The PDK used here is ASAP7 with modified .lib files: the timing, capacitance and power values were changed, while the .lef, .gds and wire RC files are unchanged. All results below are for the modified .lib, and differ from what the original PDK gives.

$ cat config.mk
export PLATFORM = asap7
export DESIGN_NAME = fphub_seq_multiplier_flat
export DESIGN_NICKNAME = d
export VERILOG_FILES = /design/src/rtl/fphub_seq_multiplier_if.sv /design/src/rtl/fphub_seq_multiplier.sv /design/src/flat_wrapper.sv
export SDC_FILE = /design/constraint.sdc
export NUM_CORES = 1
export LEC_CHECK = 0
export BC_NLDM_LIB_FILES = /design/modified/asap7sc7p5t_AO_RVT_FF_nldm_211120.lib /design/modified/asap7sc7p5t_INVBUF_RVT_FF_nldm_220122.lib /design/modified/asap7sc7p5t_OA_RVT_FF_nldm_211120.lib /design/modified/asap7sc7p5t_SIMPLE_RVT_FF_nldm_211120.lib /design/modified/asap7sc7p5t_SEQ_RVT_FF_nldm_220123.lib
export BUFFER_PORTS_ARGS = -buffer_cell BUFx2_ASAP7_75t_R
export CAP_MARGIN = 20
export CORE_ASPECT_RATIO = 0.7
export CORE_MARGIN = 1
export CORE_UTILIZATION = 61
export CORNER = BC
export DETAILED_ROUTE_END_ITERATION = 7
export PLACE_DENSITY = 0.92
export SETUP_SLACK_MARGIN = 10.0
export SLEW_MARGIN = 20
export SYNTH_ARGS = -nofsm -noshare
export SYNTH_HDL_FRONTEND = slang
export SYNTH_SLANG_ARGS = --single-unit
$ cat constraint.sdc
# times in ps, capacitances in fF
create_clock -name clk -period 417 [get_ports clk]
set_input_delay 0 -clock clk [delete_from_list [all_inputs] [get_ports clk]]
set_output_delay 0 -clock clk [all_outputs]
set_load 2 [all_outputs]
$ cat src/rtl/fphub_seq_multiplier_if.sv
// Issue/result bus of the HUB sequential multiplier.
// The operand layout and the start/finish/computing handshake are the same as
// the HUB SRT divider's, so FPU control can drive either unit.
interface fphub_seq_multiplier_if #(
   parameter int M = 23,
   parameter int E = 8
);
   localparam int W = M + E + 1;

   logic         start;
   logic [W-1:0] x;
   logic [W-1:0] y;
   logic [W-1:0] res;
   logic         finish;
   logic         computing;
   logic         special_case_detected;

   modport master (
      output start, x, y,
      input  res, finish, computing, special_case_detected
   );

   modport slave (
      input  start, x, y,
      output res, finish, computing, special_case_detected
   );
endinterface

$ cat src/rtl/fphub_seq_multiplier.sv
// HUB floating-point multiplier, sequential shift-and-add.
// Zero, infinity and exact +/-1 operands are resolved in one cycle. All other
// operands iterate one multiplier bit per cycle and then spend one cycle
// normalising. Normalisation truncates, which is round-to-nearest in HUB.
// Optional macro FPHUB_MUL_RADIX4_EN: consume two multiplier bits per cycle
// using 0/X/2X/3X addends. Results are bit-identical to the radix-2 build.
module fphub_seq_multiplier #(
   parameter int M = 23,
   parameter int E = 8
) (
   input  logic                   clk,
   input  logic                   rst_l,
   fphub_seq_multiplier_if.slave  bus
);
   localparam int T        = M + E;
   localparam int EXP_BIAS = (1 << (E - 1)) - 1;
   localparam int NITER    = M + 2;
`ifdef FPHUB_MUL_RADIX4_EN
   localparam int SH       = 2;
`else
   localparam int SH       = 1;
`endif
   localparam int K        = (NITER + SH - 1) / SH;  // iterations
   localparam int MW       = SH * K;                 // multiplier, zero-padded
   localparam int ACCW     = MW + NITER;
   localparam int AW       = NITER + SH;             // addend width
   localparam int CW       = $clog2(K + 1);
   localparam logic signed [E+1:0] EXP_MAX = (E+2)'((1 << E) - 1);

   typedef enum logic [1:0] {IDLE, MUL, NORM} state_t;

   state_t                state_q, state_d;
   logic [T:0]            res_q, res_d;
   logic                  finish_q, finish_d;
   logic                  computing_q, computing_d;
   logic                  sign_q, sign_d;
   logic signed [E+1:0]   exp_q, exp_d;
   logic [NITER-1:0]      mcand_q, mcand_d;
   logic [MW-1:0]         mplier_q, mplier_d;
   logic [ACCW-1:0]       acc_q, acc_d;
   logic [CW-1:0]         cnt_q, cnt_d;
`ifdef FPHUB_MUL_RADIX4_EN
   logic [AW-1:0]         m3_q, m3_d;
`endif

   // Operand classification and the single-cycle special result
   logic [E-1:0]     ex, ey;
   logic             x_zero, x_inf, x_one, y_zero, y_inf, y_one, special;
   logic             s_in;
   logic [T:0]       spec_res;
   logic [NITER-1:0] sig_x, sig_y;

   assign ex     = bus.x[T-1:M];
   assign ey     = bus.y[T-1:M];
   assign x_zero = (ex == '0);
   assign x_inf  = (ex == '1);
   assign x_one  = (ex == E'(EXP_BIAS)) && (bus.x[M-1:0] == '0);
   assign y_zero = (ey == '0);
   assign y_inf  = (ey == '1);
   assign y_one  = (ey == E'(EXP_BIAS)) && (bus.y[M-1:0] == '0);
   assign special = x_zero | x_inf | x_one | y_zero | y_inf | y_one;
   assign s_in   = bus.x[T] ^ bus.y[T];
   assign sig_x  = {1'b1, bus.x[M-1:0], 1'b1};
   assign sig_y  = {1'b1, bus.y[M-1:0], 1'b1};

   assign bus.special_case_detected = bus.start & special;
   assign bus.res       = res_q;
   assign bus.finish    = finish_q;
   assign bus.computing = computing_q;

   // Special-result priority: zero*inf, inf*any, zero*any, one*v
   always_comb begin
      spec_res = {s_in, bus.x[T-1:0]};
      if ((x_zero & y_inf) | (x_inf & y_zero)) spec_res = {s_in, {T{1'b1}}};
      else if (x_inf | y_inf)                  spec_res = {s_in, {T{1'b1}}};
      else if (x_zero | y_zero)                spec_res = {s_in, {T{1'b0}}};
      else if (x_one)                          spec_res = {s_in, bus.y[T-1:0]};
      else                                     spec_res = {s_in, bus.x[T-1:0]};
   end

   logic [AW-1:0]        addend;
   logic [ACCW+SH-1:0]   sum;
   logic [2*NITER-1:0]   prod;
   logic signed [E+1:0]  exp_n;
   logic [M-1:0]         man_n;

   // Next-state and datapath: issue in IDLE, iterate in MUL, round/pack in NORM
   always_comb begin
      state_d     = state_q;
      res_d       = res_q;
      finish_d    = 1'b0;
      computing_d = computing_q;
      sign_d      = sign_q;
      exp_d       = exp_q;
      mcand_d     = mcand_q;
      mplier_d    = mplier_q;
      acc_d       = acc_q;
      cnt_d       = cnt_q;
`ifdef FPHUB_MUL_RADIX4_EN
      m3_d        = m3_q;
      case (mplier_q[1:0])
         2'd1:    addend = AW'(mcand_q);
         2'd2:    addend = AW'({mcand_q, 1'b0});
         2'd3:    addend = m3_q;
         default: addend = '0;
      endcase
`else
      addend      = mplier_q[0] ? AW'(mcand_q) : '0;
`endif
      // Adding the digit into the upper half, then shifting, keeps the carry
      sum   = {{SH{1'b0}}, acc_q} + {addend, {MW{1'b0}}};
      prod  = acc_q[2*NITER-1:0];
      exp_n = exp_q;
      man_n = prod[2*NITER-3 -: M];
      if (prod[2*NITER-1]) begin
         exp_n = exp_q + (E+2)'(1);
         man_n = prod[2*NITER-2 -: M];
      end

      case (state_q)
         IDLE: begin
            if (bus.start) begin
               if (special) begin
                  res_d    = spec_res;
                  finish_d = 1'b1;
               end else begin
                  sign_d      = s_in;
                  mcand_d     = sig_x;
                  mplier_d    = MW'(sig_y);
                  exp_d       = $signed({2'b00, ex}) + $signed({2'b00, ey})
                                - $signed((E+2)'(EXP_BIAS));
                  acc_d       = '0;
                  cnt_d       = '0;
                  computing_d = 1'b1;
                  state_d     = MUL;
`ifdef FPHUB_MUL_RADIX4_EN
                  m3_d        = {1'b0, sig_x, 1'b0} + {2'b00, sig_x};
`endif
               end
            end
         end
         MUL: begin
            acc_d    = sum[ACCW+SH-1:SH];
            mplier_d = mplier_q >> SH;
            cnt_d    = cnt_q + CW'(1);
            if (cnt_q == CW'(K - 1)) begin
               state_d     = NORM;
               computing_d = 1'b0;
            end
         end
         NORM: begin
            if (exp_n >= EXP_MAX)                res_d = {sign_q, {T{1'b1}}};
            else if (exp_n[E+1] || exp_n == '0)  res_d = {sign_q, {T{1'b0}}};
            else                                 res_d = {sign_q, exp_n[E-1:0], man_n};
            finish_d = 1'b1;
            state_d  = IDLE;
         end
         default: state_d = IDLE;
      endcase
   end

   // State and datapath registers, asynchronous active-low reset
   always_ff @(posedge clk or negedge rst_l) begin
      if (!rst_l) begin
         state_q     <= IDLE;
         res_q       <= '0;
         finish_q    <= 1'b0;
         computing_q <= 1'b0;
         sign_q      <= 1'b0;
         exp_q       <= '0;
         mcand_q     <= '0;
         mplier_q    <= '0;
         acc_q       <= '0;
         cnt_q       <= '0;
`ifdef FPHUB_MUL_RADIX4_EN
         m3_q        <= '0;
`endif
      end else begin
         state_q     <= state_d;
         res_q       <= res_d;
         finish_q    <= finish_d;
         computing_q <= computing_d;
         sign_q      <= sign_d;
         exp_q       <= exp_d;
         mcand_q     <= mcand_d;
         mplier_q    <= mplier_d;
         acc_q       <= acc_d;
         cnt_q       <= cnt_d;
`ifdef FPHUB_MUL_RADIX4_EN
         m3_q        <= m3_d;
`endif
      end
   end
endmodule

$ cat src/flat_wrapper.sv
// flat-port wrapper written by rule: the top's interface ports become plain ports
module fphub_seq_multiplier_flat 
#(
   parameter int M = 23,
   parameter int E = 8
)
  (clk, rst_l, bus_start, bus_x, bus_y, bus_res, bus_finish, bus_computing, bus_special_case_detected);
  fphub_seq_multiplier_if #(.M(M), .E(E)) bus_i ();
  input  logic clk;
  input  logic rst_l;
  input wire logic [$bits(bus_i.start)-1:0] bus_start;
  input wire logic [$bits(bus_i.x)-1:0] bus_x;
  input wire logic [$bits(bus_i.y)-1:0] bus_y;
  output wire logic [$bits(bus_i.res)-1:0] bus_res;
  output wire logic [$bits(bus_i.finish)-1:0] bus_finish;
  output wire logic [$bits(bus_i.computing)-1:0] bus_computing;
  output wire logic [$bits(bus_i.special_case_detected)-1:0] bus_special_case_detected;
  assign bus_i.start = bus_start;
  assign bus_i.x = bus_x;
  assign bus_i.y = bus_y;
  assign bus_res = bus_i.res;
  assign bus_finish = bus_i.finish;
  assign bus_computing = bus_i.computing;
  assign bus_special_case_detected = bus_i.special_case_detected;
  fphub_seq_multiplier #(.M(M), .E(E)) u_core (.clk(clk), .rst_l(rst_l), .bus(bus_i));
endmodule
$ cat asap7_excerpts/config.mk
# Excerpt of asap7/config.mk
# A value set with ?= is a default, which the design's own settings replace.
export DONT_USE_CELLS          = *x1p*_ASAP7* *xp*_ASAP7*
export DONT_USE_CELLS          += SDF* ICG*
export MIN_ROUTING_LAYER       ?= M2
export MIN_CLK_ROUTING_LAYER   ?= M4
export MAX_ROUTING_LAYER       ?= M7
$ cat asap7_excerpts/tech.lef
# Excerpt of asap7/lef/asap7_tech_1x_201209.lef
LAYER M2
  TYPE ROUTING ;
  DIRECTION HORIZONTAL ;
  WIDTH 0.018 ;
  PITCH 0.045 0.036 ;
END M2
LAYER M3
  TYPE ROUTING ;
  DIRECTION VERTICAL ;
  PITCH 0.036 ;
  WIDTH 0.018 ;
END M3
LAYER M4
  TYPE ROUTING ;
  DIRECTION HORIZONTAL ;
  PITCH 0.048 ;
  WIDTH 0.024 ;
END M4
LAYER M5
  TYPE ROUTING ;
  DIRECTION VERTICAL ;
  PITCH 0.048 ;
  WIDTH 0.024 ;
END M5
LAYER M6
  TYPE ROUTING ;
  DIRECTION HORIZONTAL ;
  PITCH 0.064 ;
  WIDTH 0.032 ;
END M6
LAYER M7
  TYPE ROUTING ;
  DIRECTION VERTICAL ;
  PITCH 0.064 ;
  WIDTH 0.032 ;
  TYPE ROUTING ;
  DIRECTION VERTICAL ;
END M7
# Excerpt of asap7/lef/asap7sc7p5t_28_R_1x_220121a.lef
SITE asap7sc7p5t
  CLASS CORE ;
  SIZE 0.054 BY 0.270 ;
END asap7sc7p5t
$ cat asap7_excerpts/setRC.tcl
# Excerpt of asap7/setRC.tcl
# kohm/um and fF/um, for estimates until the routed wires are extracted.
set_layer_rc -layer M2 -resistance 4.62311E-02 -capacitance 1.84542E-01
set_layer_rc -layer M3 -resistance 3.63251E-02 -capacitance 1.53955E-01
set_layer_rc -layer M4 -resistance 2.03083E-02 -capacitance 1.89434E-01
set_layer_rc -layer M5 -resistance 1.93005E-02 -capacitance 1.71593E-01
set_layer_rc -layer M6 -resistance 1.18619E-02 -capacitance 1.76146E-01
set_layer_rc -layer M7 -resistance 1.25311E-02 -capacitance 1.47030E-01
set_wire_rc -signal -resistance 3.23151E-02 -capacitance 1.73323E-01
set_wire_rc -clock -resistance 5.13971E-02 -capacitance 1.44549E-01
$ cat asap7_excerpts/modified/cells.lib
/* Modified .lib (not the original ASAP7 values) */
/* Excerpt of the modified library that the flow read. Cells: for some kinds of gate, the type with
   the most total area after synthesis of the first run. Some cells of the worst setup path after
   synthesis of the first run are included. Delay tables are given for some arcs of that path, cut
   to the rows and columns near its slews and loads. Where several tables fit an arc's edges, the
   slowest sets its delay; tables that set no delay on this path are left out. The other tables are
   samples, cut to their first index points. All files have the units and conditions of the first.
   Other cells, attributes and tables are omitted. */
/* /design/modified/asap7sc7p5t_AO_RVT_FF_nldm_211120.lib (modified) */
library (asap7sc7p5t_AO_RVT_FF_nldm_211120) {
  delay_model : table_lookup;
  capacitive_load_unit (1,ff);
  leakage_power_unit : "1pW";
  time_unit : "1ps";
  voltage_unit : "1V";
  nom_voltage : 0.77;
  lu_table_template (delay_template_7x7_x1) {
    variable_1 : input_net_transition;
    variable_2 : total_output_net_capacitance;
  }
  power_lut_template (power_template_7x7_x1) {
    variable_1 : input_transition_time;
    variable_2 : total_output_net_capacitance;
  }
  cell (AO21x1_ASAP7_75t_R) {
    area : 0.08748;
    leakage_power () {
      value : 53.3098;
    }
    pin (Y) {
      direction : output;
      function : "(A1 * A2) + (B)";
      internal_power () {
        related_pin : "B";
        when : "(!A1 * !A2)";
        rise_power (power_template_7x7_x1) {
          index_1 ("5, 10, 20");
          index_2 ("0.72, 1.44");
          values ( \
            "0.104633, 0.109555", \
            "0.0996089, 0.103659", \
            "0.0966672, 0.100339" \
          );
        }
      }
    }
    pin (A1) {
      direction : input;
      capacitance : 0.589008;
    }
    pin (A2) {
      direction : input;
      capacitance : 0.602464;
    }
    pin (B) {
      direction : input;
      capacitance : 0.60274;
    }
  }
  cell (AO221x1_ASAP7_75t_R) {
    area : 0.1458;
    pin (Y) {
      direction : output;
      function : "(A1 * A2) + (B1 * B2) + (C)";
      timing () {
        related_pin : "A2";
        timing_sense : positive_unate;
        timing_type : combinational;
        when : "(A1 * B1 * !B2 * !C)";
        cell_fall (delay_template_7x7_x1) {
          index_1 ("10, 20");
          index_2 ("0.72, 1.44, 2.88, 5.76");
          values ( \
            "25.0148, 27.9224, 32.7369, 41.1022", \
            "27.0623, 29.9667, 34.7748, 43.1401" \
          );
        }
      }
    }
    pin (A1) {
      direction : input;
      capacitance : 0.498178;
    }
    pin (A2) {
      direction : input;
      capacitance : 0.465701;
    }
    pin (B1) {
      direction : input;
      capacitance : 0.541913;
    }
    pin (B2) {
      direction : input;
      capacitance : 0.510707;
    }
    pin (C) {
      direction : input;
      capacitance : 0.507691;
    }
  }
}
/* /design/modified/asap7sc7p5t_INVBUF_RVT_FF_nldm_220122.lib (modified) */
library (asap7sc7p5t_INVBUF_RVT_FF_nldm_211120) {
  lu_table_template (delay_template_7x7_x1) {
    variable_1 : input_net_transition;
    variable_2 : total_output_net_capacitance;
  }
  cell (BUFx2_ASAP7_75t_R) {
    area : 0.0729;
    leakage_power () {
      value : 53.9267;
    }
    pin (Y) {
      direction : output;
      function : "A";
      timing () {
        related_pin : "A";
        timing_sense : positive_unate;
        timing_type : combinational;
        cell_rise (delay_template_7x7_x1) {
          index_1 ("5, 10, 20, 40");
          index_2 ("1.44, 2.88, 5.76, 11.52, 23.04");
          values ( \
            "11.1647, 13.1768, 16.7448, 23.496, 36.7678", \
            "12.5062, 14.5133, 18.0834, 24.8334, 38.1015", \
            "14.8837, 16.8782, 20.4393, 27.1883, 40.4658", \
            "18.1114, 20.1701, 23.7429, 30.5563, 43.8396" \
          );
        }
      }
    }
    pin (A) {
      direction : input;
      capacitance : 0.519338;
    }
  }
  cell (INVx1_ASAP7_75t_R) {
    area : 0.04374;
    leakage_power () {
      value : 34.5732;
    }
    pin (Y) {
      direction : output;
      function : "!A";
      timing () {
        related_pin : "A";
        timing_sense : negative_unate;
        timing_type : combinational;
        cell_rise (delay_template_7x7_x1) {
          index_1 ("5, 10");
          index_2 ("0.72, 1.44, 2.88");
          values ( \
            "4.37585, 6.03971, 9.29781", \
            "5.62111, 7.45655, 10.7" \
          );
        }
      }
    }
    pin (A) {
      direction : input;
      capacitance : 0.854645;
    }
  }
}
/* /design/modified/asap7sc7p5t_OA_RVT_FF_nldm_211120.lib (modified) */
library (asap7sc7p5t_OA_RVT_FF_nldm_211120) {
  lu_table_template (delay_template_7x7_x1) {
    variable_1 : input_net_transition;
    variable_2 : total_output_net_capacitance;
  }
  power_lut_template (power_template_7x7_x1) {
    variable_1 : input_transition_time;
    variable_2 : total_output_net_capacitance;
  }
  cell (OA211x2_ASAP7_75t_R) {
    area : 0.11664;
    leakage_power () {
      value : 84.5999;
    }
    pin (Y) {
      direction : output;
      function : "(A1 * B * C) + (A2 * B * C)";
      timing () {
        related_pin : "C";
        timing_sense : positive_unate;
        timing_type : combinational;
        when : "(A1 * A2 * B)";
        cell_fall (delay_template_7x7_x1) {
          index_1 ("5, 10");
          index_2 ("1.44, 2.88, 5.76");
          values ( \
            "34.4725, 38.1611, 44.0214", \
            "36.4117, 40.1171, 45.9937" \
          );
        }
      }
      internal_power () {
        related_pin : "C";
        when : "(!A1 * A2 * B)";
        rise_power (power_template_7x7_x1) {
          index_1 ("5, 10");
          index_2 ("1.44, 2.88, 5.76");
          values ( \
            "0.22494, 0.23082, 0.239871", \
            "0.222854, 0.228535, 0.237664" \
          );
        }
      }
    }
    pin (A1) {
      direction : input;
      capacitance : 0.530343;
    }
    pin (A2) {
      direction : input;
      capacitance : 0.559011;
    }
    pin (B) {
      direction : input;
      capacitance : 0.428277;
    }
    pin (C) {
      direction : input;
      capacitance : 0.438316;
    }
  }
}
/* /design/modified/asap7sc7p5t_SIMPLE_RVT_FF_nldm_211120.lib (modified) */
library (asap7sc7p5t_SIMPLE_RVT_FF_nldm_250407) {
  lu_table_template (delay_template_7x7) {
    variable_1 : input_net_transition;
    variable_2 : total_output_net_capacitance;
  }
  cell (AND2x2_ASAP7_75t_R) {
    area : 0.08748;
    cell_leakage_power : 98.7007;
    leakage_power () {
      value : 98.7007;
    }
    pin (Y) {
      direction : output;
      function : "(A * B)";
      timing () {
        related_pin : "A";
        timing_sense : positive_unate;
        timing_type : combinational;
        cell_rise (delay_template_7x7) {
          index_1 ("5, 10, 20");
          index_2 ("1.44, 2.88");
          values ( \
            "17.885, 20.9474", \
            "19.0787, 22.1382", \
            "21.2092, 24.285" \
          );
        }
      }
    }
    pin (A) {
      direction : input;
      capacitance : 0.588148;
    }
    pin (B) {
      direction : input;
      capacitance : 0.600091;
    }
  }
  cell (FAx1_ASAP7_75t_R) {
    area : 0.20412;
    pin (CON) {
      direction : output;
      function : "(!A * !B) + (!A * !CI) + (!B * !CI)";
      timing () {
        related_pin : "CI";
        timing_sense : negative_unate;
        timing_type : combinational;
        when : "(!A * B)";
        cell_rise (delay_template_7x7) {
          index_1 ("5, 10, 20");
          index_2 ("0.72, 1.44, 2.88");
          values ( \
            "9.02812, 11.6292, 16.7019", \
            "9.98313, 12.601, 17.7102", \
            "12.0479, 14.654, 19.7685" \
          );
        }
      }
    }
    pin (SN) {
      direction : output;
      function : "(A * B * !CI) + (A * !B * CI) + (!A * B * CI) + (!A * !B * !CI)";
    }
    pin (A) {
      direction : input;
      capacitance : 2.77886;
    }
    pin (B) {
      direction : input;
      capacitance : 3.04909;
    }
    pin (CI) {
      direction : input;
      capacitance : 2.24575;
    }
  }
  cell (MAJx2_ASAP7_75t_R) {
    area : 0.13122;
    cell_leakage_power : 109.878;
    leakage_power () {
      value : 109.878;
    }
    pin (Y) {
      direction : output;
      function : "(A * B) + (A * C) + (B * C)";
    }
    pin (A) {
      direction : input;
      capacitance : 0.897721;
    }
    pin (B) {
      direction : input;
      capacitance : 1.70095;
    }
    pin (C) {
      direction : input;
      capacitance : 1.4648;
    }
  }
  cell (NAND2x1_ASAP7_75t_R) {
    area : 0.08748;
    cell_leakage_power : 51.116;
    leakage_power () {
      value : 51.116;
    }
    pin (Y) {
      direction : output;
      function : "(!A) + (!B)";
      timing () {
        related_pin : "A";
        timing_sense : negative_unate;
        timing_type : combinational;
        cell_rise (delay_template_7x7) {
          index_1 ("5, 10");
          index_2 ("0.72, 1.44, 2.88");
          values ( \
            "5.81621, 7.3179, 10.237", \
            "7.04549, 8.55615, 11.4951" \
          );
        }
      }
    }
    pin (A) {
      direction : input;
      capacitance : 1.45662;
    }
    pin (B) {
      direction : input;
      capacitance : 1.45874;
    }
  }
  cell (NOR2x1_ASAP7_75t_R) {
    area : 0.08748;
    cell_leakage_power : 32.5698;
    leakage_power () {
      value : 32.5698;
    }
    pin (Y) {
      direction : output;
      function : "(!A * !B)";
      timing () {
        related_pin : "B";
        timing_sense : negative_unate;
        timing_type : combinational;
        cell_fall (delay_template_7x7) {
          index_1 ("10, 20, 40");
          index_2 ("1.44, 2.88, 5.76");
          values ( \
            "7.98364, 11.0697, 17.0543", \
            "10.0553, 13.7371, 19.8099", \
            "12.7749, 17.6065, 25.1276" \
          );
        }
      }
    }
    pin (A) {
      direction : input;
      capacitance : 1.47074;
    }
    pin (B) {
      direction : input;
      capacitance : 1.49066;
    }
  }
  cell (OR2x2_ASAP7_75t_R) {
    area : 0.08748;
    pin (Y) {
      direction : output;
      function : "(A) + (B)";
      timing () {
        related_pin : "B";
        timing_sense : positive_unate;
        timing_type : combinational;
        cell_rise (delay_template_7x7) {
          index_1 ("20, 40");
          index_2 ("1.44, 2.88, 5.76, 11.52");
          values ( \
            "12.6517, 14.3152, 17.26, 22.7897", \
            "15.3951, 17.1034, 20.0957, 25.6766" \
          );
        }
      }
    }
    pin (A) {
      direction : input;
      capacitance : 0.533931;
    }
    pin (B) {
      direction : input;
      capacitance : 0.531999;
    }
  }
  cell (OR3x1_ASAP7_75t_R) {
    area : 0.08748;
    cell_leakage_power : 61.1576;
    leakage_power () {
      value : 61.1576;
    }
    pin (Y) {
      direction : output;
      function : "(A) + (B) + (C)";
    }
    pin (A) {
      direction : input;
      capacitance : 0.607936;
    }
    pin (B) {
      direction : input;
      capacitance : 0.570264;
    }
    pin (C) {
      direction : input;
      capacitance : 0.601029;
    }
  }
  cell (TIEHIx1_ASAP7_75t_R) {
    area : 0.04374;
    cell_leakage_power : 0.510259;
    leakage_power () {
      value : 0.510259;
    }
    pin (H) {
      direction : output;
      function : "1";
    }
  }
  cell (XOR2x2_ASAP7_75t_R) {
    area : 0.16038;
    cell_leakage_power : 126.176;
    leakage_power () {
      value : 126.176;
    }
    pin (Y) {
      direction : output;
      function : "(A * !B) + (!A * B)";
      timing () {
        related_pin : "B";
        timing_sense : non_unate;
        timing_type : combinational;
        cell_rise (delay_template_7x7) {
          index_1 ("10, 20, 40");
          index_2 ("1.44, 2.88");
          values ( \
            "18.7902, 20.7332", \
            "20.9807, 22.922", \
            "24.258, 26.1907" \
          );
        }
      }
    }
    pin (A) {
      direction : input;
      capacitance : 1.21491;
    }
    pin (B) {
      direction : input;
      capacitance : 1.31972;
    }
  }
}
/* /design/modified/asap7sc7p5t_SEQ_RVT_FF_nldm_220123.lib (modified) */
library (asap7sc7p5t_SEQ_RVT_FF_nldm_220123) {
  lu_table_template (delay_template_7x7) {
    variable_1 : input_net_transition;
    variable_2 : total_output_net_capacitance;
  }
  power_lut_template (passive_power_template_7x1) {
    variable_1 : input_transition_time;
  }
  cell (DFFASRHQNx1_ASAP7_75t_R) {
    area : 0.37908;
    leakage_power () {
      value : 163.977;
    }
    pin (QN) {
      direction : output;
      function : "IQN";
      timing () {
        related_pin : "CLK";
        timing_sense : non_unate;
        timing_type : rising_edge;
        cell_rise (delay_template_7x7) {
          index_1 ("5, 10");
          index_2 ("1.44, 2.88");
          values ( \
            "48.1662, 55.1034", \
            "49.9812, 56.9217" \
          );
        }
      }
    }
    pin (CLK) {
      direction : input;
      capacitance : 0.533341;
      internal_power () {
        when : "(!D * !RESETN * !SETN * !QN)";
        rise_power (passive_power_template_7x1) {
          index_1 ("5, 10");
          values ( \
            "0.28767, 0.283508" \
          );
        }
      }
    }
    pin (D) {
      direction : input;
      capacitance : 0.660835;
    }
    pin (RESETN) {
      direction : input;
      capacitance : 0.851084;
    }
    pin (SETN) {
      direction : input;
      capacitance : 1.23433;
    }
    ff (IQN,IQNN) {
      clear : "!SETN";
      clocked_on : "CLK";
      next_state : "!D";
      preset : "!RESETN";
    }
  }
}
Results with the modified .lib:
**Cells and area after synthesis of the first run, for the excerpt's cell types**

Instances and area:

| cell | number | area (µm²) |
|---|---|---|
| DFFASRHQNx1 | 126 | 47.764 |
| AO21x1 | 147 | 12.860 |
| OA211x2 | 58 | 6.765 |
| BUFx2 | 90 | 6.561 |
| INVx1 | 124 | 5.424 |
| NOR2x1 | 52 | 4.549 |
| XOR2x2 | 26 | 4.170 |
| AND2x2 | 45 | 3.937 |
| NAND2x1 | 43 | 3.762 |
| OR3x1 | 30 | 2.624 |
| MAJx2 | 14 | 1.837 |
| OR2x2 | 20 | 1.750 |
| FAx1 | 3 | 0.612 |
| AO221x1 | 3 | 0.437 |
| TIEHIx1 | 1 | 0.044 |
| types not in the excerpt (27) | 252 | 31.391 |
| total | 1,034 | 134.486 |

**Cell delays on the worst setup path before layout of the first run**

No wires, ideal clock.

- Kind: reg-to-reg
- Launch clock arrival: 0.0 ps

Arc by arc:

| cell | timing arc | edges | slew at the input (ps) | load (fF) | arc delay (ps) | arrival at the output (ps) |
|---|---|---|---|---|---|---|
| DFFASRHQNx1 | CLK->QN | rise->rise | 0.0 | 1.56 | 46.9 | 46.9 |
| BUFx2 | A->Y | rise->rise | 22.8 | 6.45 | 21.7 | 68.6 |
| BUFx3 | A->Y | rise->rise | 19.3 | 10.28 | 21.2 | 89.8 |
| BUFx2 | A->Y | rise->rise | 20.6 | 11.59 | 27.4 | 117.2 |
| OR2x2 | B->Y | rise->rise | 32.3 | 3.85 | 17.0 | 134.2 |
| NOR2x1 | B->Y | rise->fall | 10.9 | 2.25 | 9.9 | 144.1 |
| FAx1 | CI->CON | fall->rise | 15.0 | 0.52 | 10.3 | 154.4 |
| BUFx2 | A->Y | rise->rise | 16.7 | 5.05 | 18.8 | 173.2 |
| AOI221x1 | B1->Y | rise->fall | 15.7 | 0.47 | 13.6 | 186.8 |
| AO221x1 | A2->Y | fall->fall | 19.9 | 2.81 | 34.5 | 221.4 |
| AO211x2 | A2->Y | fall->fall | 21.3 | 0.43 | 20.8 | 242.1 |
| OA211x2 | C->Y | fall->fall | 6.1 | 1.71 | 35.6 | 277.7 |
| AO21x1 | A2->Y | fall->fall | 15.2 | 1.91 | 22.2 | 299.9 |
| AO21x1 | A2->Y | fall->fall | 14.6 | 1.31 | 20.2 | 320.1 |
| XOR2x2 | B->Y | fall->rise | 11.3 | 0.49 | 17.8 | 337.9 |
| AO32x1 | A3->Y | rise->rise | 4.7 | 0.66 | 19.0 | 357.0 |

- Arrival: 357.0 ps
- Data required time: 399.1 ps
- Path slack: 42.1 ps

Results with the modified .lib:
==> results of run 1 <==
-- registers in the layout, summed over array words and instances, names as in the netlist --
register	cells
u_core.acc_q	25
u_core.bus.computing	1
u_core.bus.finish	1
u_core.bus.res	32
u_core.cnt_q	5
u_core.exp_q	10
u_core.mcand_q	24
u_core.mplier_q	25
u_core.sign_q	1
u_core.state_q	2
-- placed cells by master, fill, tap and decap left out, types with 30 or more instances in the layout --
cell type and count:
OR3x1_ASAP7_75t_R 30, INVx1_ASAP7_75t_R 124, NOR2x1_ASAP7_75t_R 52, DFFASRHQNx1_ASAP7_75t_R 126, AO21x1_ASAP7_75t_R 147, BUFx2_ASAP7_75t_R 291, TIEHIx1_ASAP7_75t_R 126, NAND2x1_ASAP7_75t_R 43
AND2x2_ASAP7_75t_R 45, OA211x2_ASAP7_75t_R 58
-- worst max-delay path, delay by kind of cell (launching register included) --
family | cells | cell delay, ps
AOI/OAI and AO/OA | 6 | 193
buffers and inverters | 2 | 80
DFF | 1 | 61
and+or+nand+nor | 1 | 20
-- per-stage QoR --
step | hold WS, ps | total power, W | utilization (%) | setup slack, ps
2_1_floorplan | -20.1 | 0.00227 | - | 42.1
3_3_place_gp | 16.0 | 0.00243 | 66.5 | 56.8
3_5_place_dp | 16.4 | 0.00246 | 66.5 | 47.3
4_1_cts | 0.223 | 0.00297 | 75.3 | 45.2
5_1_grt | 1.58 | 0.00313 | 75.3 | 29.4
6_report | 2.08 | 0.00307 | 75.3 | 31.2
-- final timing paths --
check	cells after the start	to	start	slack, ps
max	9	u_core.acc_q[45]	u_core.mplier_q[0]	31
min	5	u_core.exp_q[4]	bus_y[27]	2
max reg2reg	9	u_core.acc_q[45]	u_core.mplier_q[0]	31
min reg2reg	1	u_core.bus.res[28]	u_core.bus.res[28]	49
max in group asynchronous	7	u_core.mcand_q[5]	rst_l	352
min in group asynchronous	7	u_core.acc_q[27]	rst_l	6
-- area by class of cell --
cell class,count,area [µm²]
clock buffers,19,4.01
inverters,124,5.42
repair buffers,303,22.4
fillers,775,53.1
clock inverters,12,1.06
well taps,90,2.62
multi-input cells,680,73.3
tie cells,126,5.51
flip-flops and latches,126,47.8
-- power breakdown --
group	switching [W]	internal, W	leakage [nW]	total (W)
clock network	0.000236	0.000219	3.24	0.000454
logic	0.000981	0.000713	51.2	0.00169
registers	0.000290	0.000633	12.3	0.000923
-- per-layer routing --
layer / vias up / global-route usage (%)
M7: - / 0.558
M6: 8 / 0.247
M5: 30 / 5.26
M4: 285 / 9.90
M3: 1855 / 34.3
M2: 6389 / 37.3
M1: 4175 / -
-- kinds of logic after synthesis --
logic type | count (synthesis)
xor gates and xnor gates | 51
AOI/OAI and AO/OA | 342
buffers and inverters | 227
adders and majority gates | 17
other | 1
DFF | 126
and+or+nand+nor | 270
==> impl_metrics.json, run 1 <==
{
  "outcome": "finished, final reports clean",
  "globalRouteTotalUtil_pct": 17.7,
  "critical_path_required_ps": 451,
  "maxSlewHeadroom_pct": 50.9,
  "synth_compound_area_share_pct": 28.3,
  "synth_top_flop_cell": "DFFASRHQNx1_ASAP7_75t_R",
  "synth-adder-area-share_pct": 1.82,
  "dr_wl_m4_um": 962,
  "worst-setup-path-type": "reg2reg",
  "drt-total-wl_um": 4200,
  "cp.arrival_ps": 419,
  "design.die.area_um2": 285,
  "grt.overflow.total": 0,
  "drt_first_iter_violations": 551,
  "async_reset_ff_share_pct": 100,
  "postCtsSetupRepairBufs": 0,
  "area.growth.synth_to_final_pct": 20.5,
  "maxCapViolCount": 0,
  "wire_per_inst_um": 2.84,
  "grt_setup_unrepaired": "false",
  "setup_viol": 0,
  "route.detailed.drc": 0,
  "die_height_um": 14.4,
  "drive_gt1_share_pct": 41.4,
  "postCtsHoldBufs": 190,
  "synth_top_area_cell": "DFFASRHQNx1_ASAP7_75t_R",
  "post_layout_nonfiller_instances": 1480,
  "m3_wirelength_um": 1960,
  "critical_path.cell_chain": "BUFx3 -> INVx1 -> OA211x2 -> AO31x2 -> AO32x1 -> AO21x1 -> OR4x1 -> OA211x2 -> OAI22x1",
  "placed_area_um2": 143,
  "core_area_um2": 215,
  "ant_nets": 0,
  "clock.fmax_mhz": 2590,
  "dieWidth_um": 19.7,
  "place.gp.congestion": 0.621,
  "cellLeakagePower_nw": 66.7,
  "synth_comb_area_leader": "compound AO/OA/AOI/OAI gates",
  "critical-path-max-stage-delay_ps": 67,
  "worstHoldPathType": "in2reg",
  "synth-simple-area-share_pct": 18.4,
  "netlist_top_cells_area": "DFFASRHQNx1_ASAP7_75t_R (36%), AO21x1_ASAP7_75t_R (9.6%), OA211x2_ASAP7_75t_R (5.0%)",
  "num_vias": 12700,
  "yosys_warnings": 1,
  "final_nets": 1448,
  "diodes": 0,
  "synth_seq_cells": 126,
  "timing.critical_path.fanout_max": 26,
  "worstSkewPairLatency_ps": 54,
  "synth_cell_type_count": 42,
  "finalCritPeriodShare_pct": 92.5,
  "final.min_clock_period_ps": 386,
  "drt-vias-per-instance": 8.61,
  "synth.most_common_cell": "AO21x1_ASAP7_75t_R",
  "pin_count": 102,
  "timing_hold_violations_final": 0,
  "grt_pass1_vias": 11300,
  "drt_first_pass_iters": 4,
  "place.detailed.instances": 1259,
  "grt_pass1_wl_um": 6250,
  "rows": 45,
  "timing.critical_path.mode_cell": "OA211x2_ASAP7_75t_R",
  "fin_tns_setup_ps": 0,
  "postLayoutCellArea_um2": 162,
  "grt_start_max_net_pins": 54,
  "cts_buffer_depth": 2,
  "crit_slowest_cell": "OA211x2_ASAP7_75t_R",
  "clk_root_buffer_cell": "BUFx4_ASAP7_75t_R",
  "netlist_instances": 1034,
  "synth_xor_xnor_area_share_pct": 6.08,
  "nature_of_the_critical_path_startpoint": "flip-flop",
  "netlist_top_cells_count": "AO21x1_ASAP7_75t_R (147), DFFASRHQNx1_ASAP7_75t_R (126), INVx1_ASAP7_75t_R (124), BUFx2_ASAP7_75t_R (90), OA211x2_ASAP7_75t_R (58)",
  "detailedPlacementHpwl_um": 2480,
  "worst_setup_hold_path_clk_slew_ps": 11,
  "cp-end-kind": "flip-flop",
  "worst_slew_pin_slew_ps": 157,
  "power.ir.vdd_worst_uv": 6110,
  "p_per_area_nw_per_um2": 18900,
  "seq_area_frac_synth_pct": 35.5,
  "portBuffers": 101,
  "syn_area_um2": 134,
  "initial_standard_cell_utilization_of_the_core_pct": 62.5,
  "tritoncts": "built",
  "cts-buffers-inserted": 17,
  "timing_max_transition_violations_final": 0,
  "synth_area_per_cell_um2": 0.130,
  "routed.top_layer": "M7",
  "post_cts_resized": 0,
  "m2Wirelength_um": 1050,
  "finClkSkew_ps": 4.91,
  "synth_top_cell_area_share_pct": 35.5,
  "cts_max_level": 4,
  "cts_num_sinks": 126
}
No activity file was read; power rests on OpenSTA's default activity.
==> run 2: changes to the inputs <==
--- a/config.mk
+++ b/config.mk
@@ -6,9 +6,9 @@
 export NUM_CORES = 1
 export LEC_CHECK = 0
 export BC_NLDM_LIB_FILES = /design/modified/asap7sc7p5t_AO_RVT_FF_nldm_211120.lib /design/modified/asap7sc7p5t_INVBUF_RVT_FF_nldm_220122.lib /design/modified/asap7sc7p5t_OA_RVT_FF_nldm_211120.lib /design/modified/asap7sc7p5t_SIMPLE_RVT_FF_nldm_211120.lib /design/modified/asap7sc7p5t_SEQ_RVT_FF_nldm_220123.lib
-export BUFFER_PORTS_ARGS = -buffer_cell BUFx2_ASAP7_75t_R
+export BUFFER_PORTS_ARGS = -buffer_cell BUFx4_ASAP7_75t_R
 export CAP_MARGIN = 20
-export CORE_ASPECT_RATIO = 0.7
+export CORE_ASPECT_RATIO = 0.9
 export CORE_MARGIN = 1
 export CORE_UTILIZATION = 61
 export CORNER = BC
Results with the modified .lib:
==> run 2 against run 1 <==
Effect of this change:
- clock power increased by 4%
- global-route usage decreased by 1.5 points
- critical path depth unchanged
- maximum frequency decreased by 0.16%
- critical path type unchanged
- final area increased by 1.4%
- sequential share of layout area decreased by 0.41 points
- sequential power decreased by 0.4%
- flip-flop and latch count unchanged
- non-clock buffer count decreased by 18
- via count decreased by 4.7%
- core utilization increased by 1.2 points
- wire length decreased by 7.7%
==> impl_metrics.json, run 2 (same netlist as run 1, synthesis figures left out) <==
{
  "outcome": "finished, final reports clean",
  "worst_r2r_path_depth": 9,
  "fin_tns_setup_ps": 0,
  "worstHoldStart": "bus_x[14]",
  "power_frac_comb_pct": 54.9,
  "die_height_um": 16.1,
  "diodes": 0,
  "cts_buffer_depth": 2,
  "final_cell_mix": "BUFx2_ASAP7_75t_R (173), AO21x1_ASAP7_75t_R (147), DFFASRHQNx1_ASAP7_75t_R (126), TIEHIx1_ASAP7_75t_R (126), INVx1_ASAP7_75t_R (124)",
  "grt.overflow.total": 0,
  "final_nets": 1430,
  "multi_input_comb_area_um2": 73.3,
  "cp-end-kind": "flip-flop",
  "layout_commonest_cell": "BUFx2_ASAP7_75t_R",
  "n_fill_cell": 809,
  "clk_root_buffer_cell": "BUFx4_ASAP7_75t_R",
  "post_cts_resized": 0,
  "whs_path_depth": 5,
  "rrSetupSlack_ps": 31,
  "worst_setup_hold_path_clk_slew_ps": 10,
  "cts-buffers-inserted": 17,
  "register_area_um2": 47.8,
  "worstHoldPathType": "in2reg",
  "crit_slowest_cell": "DFFASRHQNx1_ASAP7_75t_R",
  "power_frac_clock_pct": 15.3,
  "m2Wirelength_um": 1000,
  "cts_num_sinks": 126,
  "nature_of_the_critical_path_startpoint": "flip-flop",
  "route.detailed.drc": 0,
  "worst-setup-path-type": "reg2reg",
  "maxSlewHeadroom_pct": 27.3,
  "place.gp.congestion": 0.628,
  "cts_max_level": 4,
  "power.switching_fraction_pct": 46.7,
  "power.ir.vdd_worst_uv": 8590,
  "grt_start_max_net_pins": 84,
  "critical_path_required_ps": 448,
  "m3_wirelength_um": 1900,
  "initial_standard_cell_utilization_of_the_core_pct": 62.6,
  "rows": 51,
  "design.die.area_um2": 284,
  "dr_wl_m4_um": 817,
  "drt_first_iter_violations": 330,
  "net-switching-power_w": 0.00144,
  "power.internal_w": 0.00164,
  "cp.arrival_ps": 418,
  "globalRouteTotalUtil_pct": 16.2,
  "worst_r2r_endpoint": "u_core.acc_q[45]",
  "power.share.sequential_pct": 29.8,
  "final.hold.worst_slack_ps": 1.64,
  "drt_first_pass_iters": 4,
  "finalCritPeriodShare_pct": 92.7,
  "critical-path-max-stage-delay_ps": 65,
  "tritoncts": "built",
  "r2r_start": "u_core.mplier_q[0]",
  "critical_path.cell_chain": "BUFx3 -> INVx1 -> OA211x2 -> AO31x2 -> AO32x1 -> AO21x1 -> OR4x1 -> OA211x2 -> OAI22x1",
  "setup_viol": 0,
  "core_area_um2": 215,
  "maxCapViolCount": 0,
  "drt-vias-per-instance": 8.24,
  "grt_pass1_vias": 10700,
  "pin_count": 102,
  "worstSkewPairLatency_ps": 55,
  "num_vias": 12100,
  "dieWidth_um": 17.7,
  "wire_per_inst_um": 2.63,
  "p_per_area_nw_per_um2": 18700,
  "ant_nets": 0,
  "timing_max_transition_violations_final": 0,
  "timing.critical_path.fanout_max": 23,
  "cellLeakagePower_nw": 68.2,
  "finClkSkew_ps": 6.91,
  "grt_pass1_wl_um": 5780,
  "final.min_clock_period_ps": 386,
  "clock.fmax_mhz": 2590,
  "crit_path_from": "u_core.mplier_q[0]",
  "area.growth.synth_to_final_pct": 22.2,
  "drt-total-wl_um": 3880,
  "drive_gt1_share_pct": 40.7,
  "timing_hold_violations_final": 0,
  "min_delay_worst_endpoint": "u_core.mcand_q[15]",
  "detailedPlacementHpwl_um": 2410,
  "worst_slew_pin_slew_ps": 233,
  "grt_setup_unrepaired": "false",
  "portBuffers": 101,
  "largest_register_ff_count": 32,
  "timing.critical_path.mode_cell": "OA211x2_ASAP7_75t_R"
}
## run 2: cell types whose count changed in the layout (fill, tap and decap cells not counted)
cell | before | now
INVx4_ASAP7_75t_R | 1 | 2
BUFx6f_ASAP7_75t_R | 2 | 0
INVx3_ASAP7_75t_R | 5 | 2
BUFx4_ASAP7_75t_R | 1 | 104
INVx5_ASAP7_75t_R | 6 | 0
BUFx4f_ASAP7_75t_R | 0 | 2
BUFx3_ASAP7_75t_R | 10 | 11
BUFx16f_ASAP7_75t_R | 2 | 4
BUFx2_ASAP7_75t_R | 291 | 173
INVx2_ASAP7_75t_R | 0 | 2
## run 2: power by group through the flow
stage | combinational, W | sequential (W) | clock (W)
2_1_floorplan | 0.00153 | 0.000741 | 0
3_3_place_gp | 0.00155 | 0.000905 | 0
3_5_place_dp | 0.00157 | 0.000909 | 0
4_1_cts | 0.00164 | 0.000906 | 0.000467
5_1_grt | 0.00175 | 0.000927 | 0.000483
6_report | 0.00169 | 0.000919 | 0.000472
## run 2: per-stage QoR
| step | cell area (µm²) | instances | setup WS [ps] | power (W) | util, % |
|---|---|---|---|---|---|
| detailed placement | 146 | 1270 | 46.8 | 0.00248 | 68.1 |
| global route | 164 | 1474 | 28.9 | 0.00316 | 76.5 |
| CTS | 164 | 1466 | 46.7 | 0.00301 | 76.2 |
| finish | 164 | 1474 | 30.6 | 0.00308 | 76.5 |
| floorplan | 140 | 1159 | 42.1 | 0.00227 | - |
| global placement | 146 | 1270 | 53.8 | 0.00246 | 68.1 |
## run 2: cell type report
class / count / area share [%]
Multi-Input combinational cell: 680 / 44.6
Timing Repair Buffer: 285 / 14.5
Sequential cell: 126 / 29.1
Inverter: 124 / 3.30
Tap cell: 102 / 1.81
Tie cell: 126 / 3.35
Clock inverter: 6 / 0.266
Clock buffer: 25 / 3.10
## run 2: worst max path at each step
stage                             endpoint  slack [ps]  cells past startpoint
after global routing      u_core.acc_q[45]          29                      9
after CTS                 u_core.acc_q[45]          47                      9
after detailed placement  u_core.acc_q[45]          47                      9
final                     u_core.acc_q[45]          31                      9
after floorplan           u_core.acc_q[40]          42                     15
after global placement    u_core.acc_q[45]          54                      9
## run 2: per-layer routing
| metal | track usage, % | part of all wire [%] | vias up |
|---|---|---|---|
| M1 | - | - | 4139 |
| M2 | 35.0 | 26 | 6283 |
| M3 | 32.4 | 49 | 1522 |
| M4 | 7.58 | 21 | 192 |
| M5 | 4.64 | 4.0 | 10 |
| M6 | 0 | 0.10 | 0 |
| M7 | 0 | 0 | - |
## run 2: worst max-delay path: cells and delay by family, from the launching register on
family                 cells  cell delay [ps]
and+or+nand+nor            1               18
DFF                        1               65
AOI/OAI and AO/OA          6              188
buffers and inverters      2               79
## run 2: timing repair
item	in CTS	in global routing
hold buffers	165	8
endpoints found under the hold margin	142	9
endpoints found under the setup margin	0	0
setup buffers	0	0
